==> config.mk <==
export PLATFORM = ihp-sg13g2
export DESIGN_NAME = digit_counter
export DESIGN_NICKNAME = d
export VERILOG_FILES = /design/src/rtl/digit_counter_pkg.sv /design/src/rtl/button_conditioner.sv /design/src/rtl/digit_counter.sv
export SDC_FILE = /design/constraint.sdc
export NUM_CORES = 1
export LEC_CHECK = 0
export BUFFER_PORTS_ARGS = -buffer_cell sg13g2_buf_2
export CAP_MARGIN = 20
export CELL_PAD_IN_SITES_DETAIL_PLACEMENT = 2
export CELL_PAD_IN_SITES_GLOBAL_PLACEMENT = 2
export CORE_MARGIN = 25
export CORE_UTILIZATION = 41
export CTS_CLUSTER_SIZE = 4
export DETAILED_ROUTE_END_ITERATION = 12
export HOLD_SLACK_MARGIN = 0.06
export PLACE_DENSITY = 0.87
export SLEW_MARGIN = 0
export SYNTH_ARGS = -nofsm -noshare
export SYNTH_HDL_FRONTEND = slang
export SYNTH_SLANG_ARGS = --single-unit
==> constraint.sdc <==
create_clock -name clk -period 1.9 [get_ports clk]
set_input_delay 0.095 -clock clk [delete_from_list [all_inputs] [get_ports clk]]
set_output_delay 0.095 -clock clk [all_outputs]
set_load 0.01 [all_outputs]
==> src/rtl/digit_counter_pkg.sv <==
// Shared types and constants for the two-digit button-driven counter.
package digit_counter_pkg;

  // Debounce FSM states for one pushbutton.
  typedef enum logic [1:0] {
    IDLE         = 2'd0,
    PRESS_WAIT   = 2'd1,
    HELD         = 2'd2,
    RELEASE_WAIT = 2'd3
  } db_state_t;

  localparam int DIGIT_W  = 4;

  // The only radices the seven-segment stage is wired for.
  localparam int BASE_DEC = 10;
  localparam int BASE_HEX = 16;

  function automatic bit base_legal(input int base);
    return (base == BASE_DEC) || (base == BASE_HEX);
  endfunction

endpackage

==> src/rtl/button_conditioner.sv <==
// One pushbutton: 2-FF synchronizer, debounce FSM and a single-cycle press pulse.
module button_conditioner
  import digit_counter_pkg::*;
#(
  parameter int DEBOUNCE_CYCLES = 500000
) (
  input  logic clk,
  input  logic rst_n,
  input  logic btn_n,
  output logic press
);

  // A width of at least one bit keeps DEBOUNCE_CYCLES = 1 legal.
  localparam int CNT_W = (DEBOUNCE_CYCLES > 1) ? $clog2(DEBOUNCE_CYCLES) : 1;
  localparam logic [CNT_W-1:0] CNT_LAST = CNT_W'(DEBOUNCE_CYCLES - 1);

  logic [1:0]       sync_ff;
  logic             level;
  db_state_t        state, state_next;
  logic [CNT_W-1:0] cnt, cnt_next;

  // Synchronizer idles at 1 (button released).
  always_ff @(posedge clk or negedge rst_n) begin
    if (!rst_n) sync_ff <= 2'b11;
    else        sync_ff <= {sync_ff[0], btn_n};
  end

  assign level = sync_ff[1];

  // FSM state and debounce counter registers.
  always_ff @(posedge clk or negedge rst_n) begin
    if (!rst_n) begin
      state <= IDLE;
      cnt   <= '0;
    end else begin
      state <= state_next;
      cnt   <= cnt_next;
    end
  end

  // Next-state logic; press fires on the PRESS_WAIT -> HELD transition only,
  // so a held button never repeats. The counter saturates at all ones.
  always_comb begin
    state_next = state;
    cnt_next   = cnt;
    press      = 1'b0;
    unique case (state)
      IDLE: begin
        if (!level) begin
          state_next = PRESS_WAIT;
          cnt_next   = '0;
        end
      end
      PRESS_WAIT: begin
        if (level) begin
          state_next = IDLE;
        end else if (cnt == CNT_LAST) begin
          state_next = HELD;
          press      = 1'b1;
        end else begin
          cnt_next = (cnt == '1) ? cnt : cnt + 1'b1;
        end
      end
      HELD: begin
        if (level) begin
          state_next = RELEASE_WAIT;
          cnt_next   = '0;
        end
      end
      RELEASE_WAIT: begin
        if (!level) begin
          state_next = HELD;
        end else if (cnt == CNT_LAST) begin
          state_next = IDLE;
        end else begin
          cnt_next = (cnt == '1) ? cnt : cnt + 1'b1;
        end
      end
      default: state_next = IDLE;
    endcase
  end

endmodule

==> src/rtl/digit_counter.sv <==
// Two-digit up/down counter (decimal or hex) stepped by debounced pushbuttons.
module digit_counter
  import digit_counter_pkg::*;
#(
  parameter int BASE            = 10,
  parameter int DEBOUNCE_CYCLES = 500000
) (
  input  logic               clk,
  input  logic               rst_n,
  input  logic               btn_inc_n,
  input  logic               btn_dec_n,
  input  logic               clr,
  input  logic               en,
  output logic [DIGIT_W-1:0] digit0,
  output logic [DIGIT_W-1:0] digit1,
  output logic               wrap
);

  if (!base_legal(BASE)) begin : g_bad_base
    $error("digit_counter: BASE must be 10 or 16");
  end

  localparam logic [DIGIT_W-1:0] DMAX = DIGIT_W'(BASE - 1);

  logic               inc_press, dec_press;
  logic [DIGIT_W-1:0] d0_next, d1_next;
  logic               wrap_next;

  button_conditioner #(.DEBOUNCE_CYCLES(DEBOUNCE_CYCLES)) u_inc (
    .clk   (clk),
    .rst_n (rst_n),
    .btn_n (btn_inc_n),
    .press (inc_press)
  );

  button_conditioner #(.DEBOUNCE_CYCLES(DEBOUNCE_CYCLES)) u_dec (
    .clk   (clk),
    .rst_n (rst_n),
    .btn_n (btn_dec_n),
    .press (dec_press)
  );

  // Priority: clear, enable, conflicting presses, then inc or dec with carry/borrow.
  // Presses not acted on here are dropped, never queued.
  always_comb begin
    d0_next   = digit0;
    d1_next   = digit1;
    wrap_next = 1'b0;
    if (clr) begin
      d0_next = '0;
      d1_next = '0;
    end else if (!en || (inc_press && dec_press)) begin
      // hold
    end else if (inc_press) begin
      if (digit0 == DMAX) begin
        d0_next = '0;
        if (digit1 == DMAX) begin
          d1_next   = '0;
          wrap_next = 1'b1;
        end else begin
          d1_next = digit1 + 1'b1;
        end
      end else begin
        d0_next = digit0 + 1'b1;
      end
    end else if (dec_press) begin
      if (digit0 == '0) begin
        d0_next = DMAX;
        if (digit1 == '0) begin
          d1_next   = DMAX;
          wrap_next = 1'b1;
        end else begin
          d1_next = digit1 - 1'b1;
        end
      end else begin
        d0_next = digit0 - 1'b1;
      end
    end
  end

  // Digit registers and the wrap pulse, updated together.
  always_ff @(posedge clk or negedge rst_n) begin
    if (!rst_n) begin
      digit0 <= '0;
      digit1 <= '0;
      wrap   <= 1'b0;
    end else begin
      digit0 <= d0_next;
      digit1 <= d1_next;
      wrap   <= wrap_next;
    end
  end

endmodule

==> impl_metrics.ini, run 1 <==
[routing]
viasPerCell = 6.91
dr.first_iter.drc_count = 171
drc = 0
totalWireLength_mm = 12.2
num_vias = 2992
metal3_length_mm = 5.20
avgRoutedWirePerCell_um = 28.1
ant_nets = 0
firstDrtPassIters = 4
wl_metal4_um = 190
metal2Wirelength_mm = 6.78

[worst_setup_path]
worstPathBufferInverterCount = 0
cp_top_family = simple AND/OR/NAND/NOR gates
end_kind = flip-flop
crit_slowest_cell = nor4_1
startpoint_type = flip-flop
r2r-end = digit0[3]$_DFFE_PN0P_
r2r_slack_ps = 140
cp_max_fo = 7
worstPathRequired_ps = 2020
r2r_cells = 7
cp.arrival_ps = 1880
crit_chain = nand4_1 > nor4_1 > nand3_1 > xnor2_1 > nand2_1 > o21ai_1 > a21oi_1
slowest_delay_ps = 340
crit_type = reg2reg
reg2reg_from = u_inc.cnt[1]$_DFFE_PN0P_

[sta]
fmax_mhz = 570
finalCritPeriodShare_pct = 92.4
fin_crit_ps = 1760
holdWs_ps = 83.1
fin_setup_tns_ps = 0
drv_fanout = 0
tightest_slew_ps = 332
slew_violations = 0
final-setup-viol-count = 0
rsz0062_at_grt = no
skew_ps = 5.38
hold_viol = 0
max_slew_margin_pct = 86.8

[floorplanning]
std_cell_rows = 31
core-area_mm2 = 0.0139
ios = 15
start_util_pct = 42.1
n_tap_cell = 0
die_h_um = 170
die_area_mm2 = 0.0288
die_width_um = 170

[layout]
fin_nets = 440
utilization_pct = 44.9
diodes = 0
syn2layout_area_growth_pct = 6.61
fin_cells = 433
drive_gt1_share_pct = 6.70

[logic_synthesis]
syn-cell-area_mm2 = 0.00588
netlist_top_cells_area = dfrbpq_1 46%, o21ai_1 7.7%, a21o_1 5.6%
avgSynthCellArea_um2 = 15.1
post-synth-top-area-cell = dfrbpq_1
synth_nets = 396
yosys.area.top_type_share_pct = 45.8
syn_inst = 390
ys_seq_elements = 55
yosysUniqueCellTypes = 30
yosysWarnings = 1
ys_seq_area_share_pct = 45.8

[min_path]
hold_depth = 3
worst_hold_path.endpoint = digit0[1]$_DFFE_PN0P_
min_path_type = in2reg
hp-start = en

[global_route]
antenna_found_initial = 0
grt_usage_pct = 5.98
grt.overflow.total = 0
grt_pass1_wl_mm = 20.2
grt_start_max_net_pins = 9
first_global_vias = 3158

[power_and_ir_drop]
p_leak_nw = 489
seq_power_share_pct = 75.3
p_sw_uw = 326
p_sw_share_pct = 15.4
cellInternalPower_mw = 1.79
pwr-share-comb_pct = 4.4
pwr-share-clk_pct = 20.3
vdd_drop_max_v = 0.00423
p_per_area_mw_per_mm2 = 337

[cts]
clk_path_buf_depth = 2
cts_tree = built
numCtsBuffers = 9
cts_sinks = 55
cts.clk_slew.worst_paths_ps = 50
htreeDepth = 3
clock_latency_ps = 240
clockRootBuffer = buf_4

[placement]
post-dp-hpwl_mm = 9.39
io_buffers = 14
place.gp.congestion = 0.488
dp.cells = 419

[status]
outcome = finished, final reports clean

[flow_run]
cap_violations = 0
## placed cells by master, fill, tap and decap left out, types with 3 or more instances in the layout
master	n
a21o_1	26
a21oi_1	17
a22oi_1	5
and2_1	8
and3_1	3
and4_1	7
buf_1	30
buf_2	15
buf_4	9
dfrbpq_1	55
dlygate4sd3_1	4
inv_1	20
mux2_1	3
nand2_1	32
nand2b_1	17
nand3_1	22
nand4_1	13
nor2_1	41
nor2b_1	4
nor3_1	23
nor4_1	7
o21ai_1	50
or2_1	4
xnor2_1	8
## registers in the layout (all words and copies together), names as in the netlist
signal         flops
u_dec.sync_ff      2
digit1             4
digit0             4
u_dec.state        2
wrap               1
u_inc.sync_ff      2
u_dec.cnt         19
u_inc.cnt         19
u_inc.state        2
## tightest hold or removal path: stages
cell and delay (ps):
buf_2 80, nand3_1 60, a21oi_1 60
## layer usage
layer	track usage, %	part of all wire, %	vias to the layer above
Metal4	0.0628	1.6	0
Metal3	8.76	43	45
Metal1	-	-	1511
Metal2	15.9	56	1436
Metal5	0	0	-
## what timing repair did
action | in CTS | in global routing
setup endpoints to repair | 0 | 2
endpoints found under the hold margin | 5 | 2
setup buffers | 0 | 0
hold buffers | 3 | 1
resized for setup | 0 | 1
## how the worst max path moves through the flow
stage                                           to                startpoint  cells past startpoint  slack [ps]
after detailed placement  u_inc.cnt[7]$_DFFE_PN0P_  u_inc.cnt[1]$_DFFE_PN0P_                      9         140
after CTS                 u_inc.cnt[7]$_DFFE_PN0P_  u_inc.cnt[1]$_DFFE_PN0P_                      9         120
after global placement    u_dec.cnt[8]$_DFFE_PN0P_  u_dec.cnt[0]$_DFFE_PN0P_                      8         250
final                        digit0[3]$_DFFE_PN0P_  u_inc.cnt[1]$_DFFE_PN0P_                      7         140
after floorplan           u_dec.cnt[7]$_DFFE_PN0P_  u_dec.cnt[0]$_DFFE_PN0P_                     11         350
after global routing      u_inc.cnt[7]$_DFFE_PN0P_  u_inc.cnt[1]$_DFFE_PN0P_                      9           1
## Yosys cell counts (all sizes together)
master	n
dfrbpq	55
o21ai	50
nor2	41
nand2	32
a21o	26
nor3	23
nand3	22
inv	19
a21oi	18
nand2b	17
buf	16
nand4	13
nor4	9
and2	8
and4	8
xnor2	8
a22oi	5
or2	5
nor2b	4
and3	3
mux2	3
or3	2
xor2	2
a221oi	1
## through the flow
| stage | power (mW) | cell area [um^2] | worst slack (ps) |
|---|---|---|---|
| after floorplan | 1.66 | 5880 | 352 |
| after global placement | 1.70 | 6060 | 252 |
| after detailed placement | 1.70 | 6060 | 144 |
| after CTS | 2.12 | 6250 | 118 |
| after global routing | 2.18 | 6270 | 1.01 |
| final | 2.11 | 6270 | 145 |
## cell type report
| type | count | area, um^2 |
|---|---|---|
| Clock buffer | 9 | 131 |
| Clock inverter | 1 | 5.44 |
| Fill cell | 938 | 7680 |
| Inverter | 19 | 103 |
| Multi-Input combinational cell | 300 | 2910 |
| Sequential cell | 55 | 2690 |
| Timing Repair Buffer | 49 | 419 |
## cells by family (layout without fill, tap and decap cells)
family                    after synthesis  count (layout)  share of synthesized area [%]
and+or+nand+nor                       187             187                           28.7
AOI/OAI and AO/OA                     100             100                           17.4
DFF                                    55              55                           45.8
buffers and inverters                  35              78                           4.63
xor gates and xnor gates               10              10                           2.47
muxes                                   3               3                          0.926
## power groups by stage
stage,Clock [mW],Combinational (mW),Sequential [mW]
2_1_floorplan,0,0.0523,1.61
3_3_place_gp,0,0.0838,1.61
3_5_place_dp,0,0.0881,1.61
4_1_cts,0.439,0.0925,1.59
5_1_grt,0.488,0.105,1.59
6_report,0.428,0.0927,1.59
Note: power is estimated with default switching activity, not from simulation.
==> inputs of run 2 (changes only) <==
Settings changed: CORE_UTILIZATION 41 to 37, GPL_TIMING_DRIVEN set to 0, PLACE_DENSITY 0.87 to 0.83.
Clock period 1.9 ns to 1.5 ns, I/O delays scaled along.
==> impl_metrics.ini, run 2 (synthesis gave the netlist of run 1 again) <==
[routing]
wl_metal4_mm = 1.47
drc = 0
metal2Wirelength_mm = 11.7
dr.first_iter.drc_count = 263
viasPerCell = 7.18
totalWireLength_mm = 21.3
ant_nets = 0
metal3_length_mm = 8.17
avgRoutedWirePerCell_um = 38.8
firstDrtPassIters = 5
num_vias = 3949

[floorplanning]
die_width_um = 176
start_util_pct = 38.8
n_tap_cell = 0
std_cell_rows = 32
core-area_mm2 = 0.0152
ios = 15
die_h_um = 176
die_area_mm2 = 0.0310

[cts]
numCtsBuffers = 9
htreeDepth = 3
cts_tree = built
cts_sinks = 55
cts.clk_slew.worst_paths_ps = 60
clock_latency_ps = 250
clockRootBuffer = buf_4
clk_path_buf_depth = 2

[placement]
placed_area_mm2 = 0.00616
io_buffers = 13
post-dp-hpwl_mm = 9.87
place.gp.congestion = 0.488

[sta]
tightest_slew_ps = 301
final-setup-viol-count = 43
max_slew_margin_pct = 88.0
fin_crit_ps = 1800
drv_fanout = 0
slew_violations = 0
skew_ps = 17.0
fmax_mhz = 555
finalCritPeriodShare_pct = 120
hold_viol = 0
layout_setup_ws_ps = -303
rsz0062_at_grt = yes

[global_route]
first_global_vias = 3552
grt_start_max_net_pins = 9
grt_pass1_wl_mm = 25.7
grt.overflow.total = 0
grt_usage_pct = 7.27
antenna_found_initial = 0

[layout]
stdcell_area_mm2 = 0.00787
fin_nets = 551
top_regs = u_dec.cnt: 19 flops, u_inc.cnt: 19 flops
utilization_pct = 51.9
drive_gt1_share_pct = 24.0
diodes = 0
layout_common_cells = 115 x buf_1, 50 x o21ai_1, 35 x nor2_1, 31 x dfrbpq_1, 28 x buf_2
syn2layout_area_growth_pct = 33.9
final_common_cell = buf_1

[worst_setup_path]
cp.arrival_ps = 1930
cp_max_fo = 7
r2r_cells = 13
worstPathRequired_ps = 1630
crit_type = reg2reg
startpoint_type = flip-flop
end_kind = flip-flop

[power_and_ir_drop]
pwr-share-clk_pct = 22.9
p_sw_uw = 547
pwr-share-comb_pct = 8.2
p_leak_nw = 493
vdd_drop_max_v = 0.00736
seq_power_share_pct = 68.9
cellInternalPower_mw = 2.38
p_sw_share_pct = 18.7
p_per_area_mw_per_mm2 = 372

[status]
violations = negative setup slack
outcome = finished, violations left

[min_path]
min_path_type = in2async

[flow_run]
cap_violations = 0
-- run 2: stage by stage --
stage          setup slack (ps)  std cells  setup TNS (ps)  hold WS [ps]  power [mW]
2_1_floorplan              5.40        390               0           126        2.11
3_3_place_gp               -272        403           -7510           187        2.15
3_5_place_dp               -661        426          -21260           186        2.17
4_1_cts                   -98.8        488           -1090           179        2.85
5_1_grt                    -385        550          -10620           203        3.00
6_report                   -303        550           -6770           205        2.92
-- run 2: critical path: stages (launching register included) --
cell,delay [ps]
dfrbpq_2,220
and4_1,180
buf_8,100
nand4_1,190
or3_1,190
o21ai_1,120
buf_2,140
buf_8,80
or2_2,90
buf_8,90
buf_16,70
buf_16,70
nor3_2,40
a21o_1,110
-- run 2: cell type report --
| class | count | area [um^2] |
|---|---|---|
| plain buffers | 13 | 230 |
| clock inverters | 1 | 5.44 |
| inverters | 19 | 103 |
| repair buffers | 147 | 1440 |
| fillers | 958 | 7280 |
| multi-input cells | 300 | 3180 |
| clock buffers | 15 | 174 |
| flip-flops and latches | 55 | 2740 |
-- run 2: what timing repair did --
action,in CTS,in global routing
setup buffers,47,72
hold buffers,4,0
setup endpoints to repair,47,44
pin swaps,31,36
hold endpoints to repair,4,0
gates resized for setup,72,53
-- run 2: path summary, 6_finish.rpt --
path | slack [ps] | end | from
max | -300 | u_dec.cnt[16]$_DFFE_PN0P_ | u_dec.cnt[2]$_DFFE_PN0P_
min | 200 | u_inc.sync_ff[0]$_DFF_PN1_ | rst_n
max reg2reg | -300 | u_dec.cnt[16]$_DFFE_PN0P_ | u_dec.cnt[2]$_DFFE_PN0P_
min reg2reg | 200 | u_dec.sync_ff[1]$_DFF_PN1_ | u_dec.sync_ff[0]$_DFF_PN1_
max in group asynchronous | 610 | u_inc.cnt[2]$_DFFE_PN0P_ | rst_n
min in group clk | 210 | u_dec.sync_ff[1]$_DFF_PN1_ | u_dec.sync_ff[0]$_DFF_PN1_
-- run 2: power groups by stage --
stage / Combinational (mW) / Clock, mW / Sequential (mW)
floorplan: 0.0663 / 0 / 2.04
global placement: 0.108 / 0 / 2.05
detailed placement: 0.126 / 0 / 2.05
CTS: 0.188 / 0.645 / 2.02
global route: 0.259 / 0.732 / 2.01
finish: 0.241 / 0.669 / 2.01
-- run 2: per-layer routing --
metal,track usage (%),part of all wire (%)
Metal5,0,0.089
Metal4,0.432,6.9
Metal3,10.1,38
Metal2,19.6,55
==> inputs of run 3 (changes only) <==
Settings changed: REMOVE_ABC_BUFFERS set to 1.
==> impl_metrics.ini, run 3 (synthesis gave the netlist of run 1 again) <==
[routing]
avgRoutedWirePerCell_um = 37.0
viasPerCell = 7.06
drc = 0
totalWireLength_mm = 19.7
num_vias = 3769
firstDrtPassIters = 4
ant_nets = 0
dr.first_iter.drc_count = 238

[power_and_ir_drop]
p_per_area_mw_per_mm2 = 367
power_mw = 2.83
vdd_drop_max_v = 0.00502
p_leak_nw = 499

[cts]
htreeDepth = 3
clockRootBuffer = buf_4
cts_tree = built
clk_path_buf_depth = 2
cts.clk_slew.worst_paths_ps = 60
numCtsBuffers = 9
clock_latency_ps = 250
cts_sinks = 55

[sta]
tightest_slew_ps = 295
slew_violations = 0
final-setup-viol-count = 45
max_slew_margin_pct = 88.2
rsz0062_at_grt = yes
holdWs_ps = 169
fmax_mhz = 575
hold_viol = 0
skew_ps = 11.5
finalCritPeriodShare_pct = 116
layout_setup_ws_ps = -240
drv_fanout = 0
fin_crit_ps = 1740

[worst_setup_path]
crit_chain = nor4_2 > nand4_1 > buf_2 > nor4_2 > buf_2 > nand3_1 > a21oi_2 > nand3_1 > a21oi_1
cp.arrival_ps = 1860
r2r_cells = 9
worstPathRequired_ps = 1620
crit_type = reg2reg
startpoint_type = flip-flop
end_kind = flip-flop
crit_slowest_cell = dfrbpq_2
slowest_delay_ps = 220
cp_max_fo = 6

[global_route]
grt_pass1_wl_mm = 24.2
grt_start_max_net_pins = 9
antenna_found_initial = 0
first_global_vias = 3459
grt.overflow.total = 0
grt_usage_pct = 6.74

[min_path]
min_path_type = in2async

[floorplanning]
ios = 15
std_cell_rows = 32
core-area_mm2 = 0.0152
die_h_um = 176
start_util_pct = 38.8
n_tap_cell = 0
die_width_um = 176
die_area_mm2 = 0.0310

[status]
violations = negative setup slack
outcome = finished, violations left

[placement]
dp.cells = 418
place.gp.congestion = 0.480
post-dp-hpwl_mm = 9.42
io_buffers = 14

[flow_run]
cap_violations = 0

[layout]
fin_cells = 534
drive_gt1_share_pct = 26.6
final_common_cell = buf_1
fillers = 978
layout_common_cells = 91 x buf_1, 50 x o21ai_1, 34 x nor2_1, 33 x buf_2, 30 x dfrbpq_1
top_regs = u_dec.cnt: 19 flops, u_inc.cnt: 19 flops
diodes = 0
fin_nets = 541
syn2layout_area_growth_pct = 31.2
==> run 3: changes by cell type in the layout (fill, tap and decap cells not counted), sizes merged <==
cell	change
buf	-16
==> run 3: worst paths after layout <==
path	startpoint	endpoint	slack, ps
max in group asynchronous	rst_n	u_dec.cnt[1]$_DFFE_PN0P_	690
min in group clk	u_inc.sync_ff[0]$_DFF_PN1_	u_inc.sync_ff[1]$_DFF_PN1_	200
worst max register to register	u_dec.cnt[7]$_DFFE_PN0P_	digit1[1]$_DFFE_PN0P_	-240
worst min-delay path	rst_n	u_dec.state[0]$_DFFE_PN0P_	170
worst max-delay path	u_dec.cnt[7]$_DFFE_PN0P_	digit1[1]$_DFFE_PN0P_	-240
worst min register to register	u_inc.sync_ff[0]$_DFF_PN1_	u_inc.sync_ff[1]$_DFF_PN1_	200
==> run 3: power breakdown <==
group	internal [mW]	switching, mW
Combinational	0.0937	0.127
Clock	0.225	0.372
Sequential	2.00	0.0118
==> run 3: per-stage QoR <==
| stage | utilization [%] | setup WS [ps] | area (um^2) | setup TNS, ps |
|---|---|---|---|---|
| 5_1_grt | 50.9 | -372 | 7710 | -10150 |
| 4_1_cts | 45.0 | -21.8 | 6820 | -178 |
| 6_report | 50.9 | -240 | 7710 | -5940 |
| 2_1_floorplan | - | -365 | 5710 | -10740 |
| 3_5_place_dp | 39.9 | -974 | 6050 | -22490 |
| 3_3_place_gp | 38.5 | -1020 | 5840 | -34290 |
==> run 3: timing repair <==
action	CTS	global route
endpoints found under the setup margin	47	47
gates cloned	0	0
hold endpoints to repair	4	0
hold buffers	4	0
setup buffers	46	61
pin swaps	20	50
gates resized for setup	46	78
==> run 3: cell type report <==
type / instances / area, um^2 / share of cell area, %
clock buffer: 9 / 131 / 1.69
clock inverter: 1 / 5.44 / 0.0706
inverter: 19 / 103 / 1.34
multi-input combinational: 300 / 3170 / 41.1
sequential: 55 / 2740 / 35.5
timing repair buffer: 150 / 1560 / 20.3
==> run 3: worst max-delay path, delay by kind of cell, from the launching register on <==
| family | cells | cell delay [ps] |
|---|---|---|
| buffers and inverters | 2 | 270 |
| AND/OR/NAND/NOR | 5 | 800 |
| flip-flops | 1 | 220 |
| AO/OA/AOI/OAI | 2 | 300 |
==> run 3: routing by layer <==
layer / global-route usage, % / wire length [um] / up-vias / part of all wire, %
Metal4: 0 / 914 / 4 / 4.6
Metal5: 0 / 64 / - / 0.32
Metal1: - / - / 1709 / -
Metal2: 18.7 / 11600 / 1937 / 59
Metal3: 9.37 / 7130 / 119 / 36
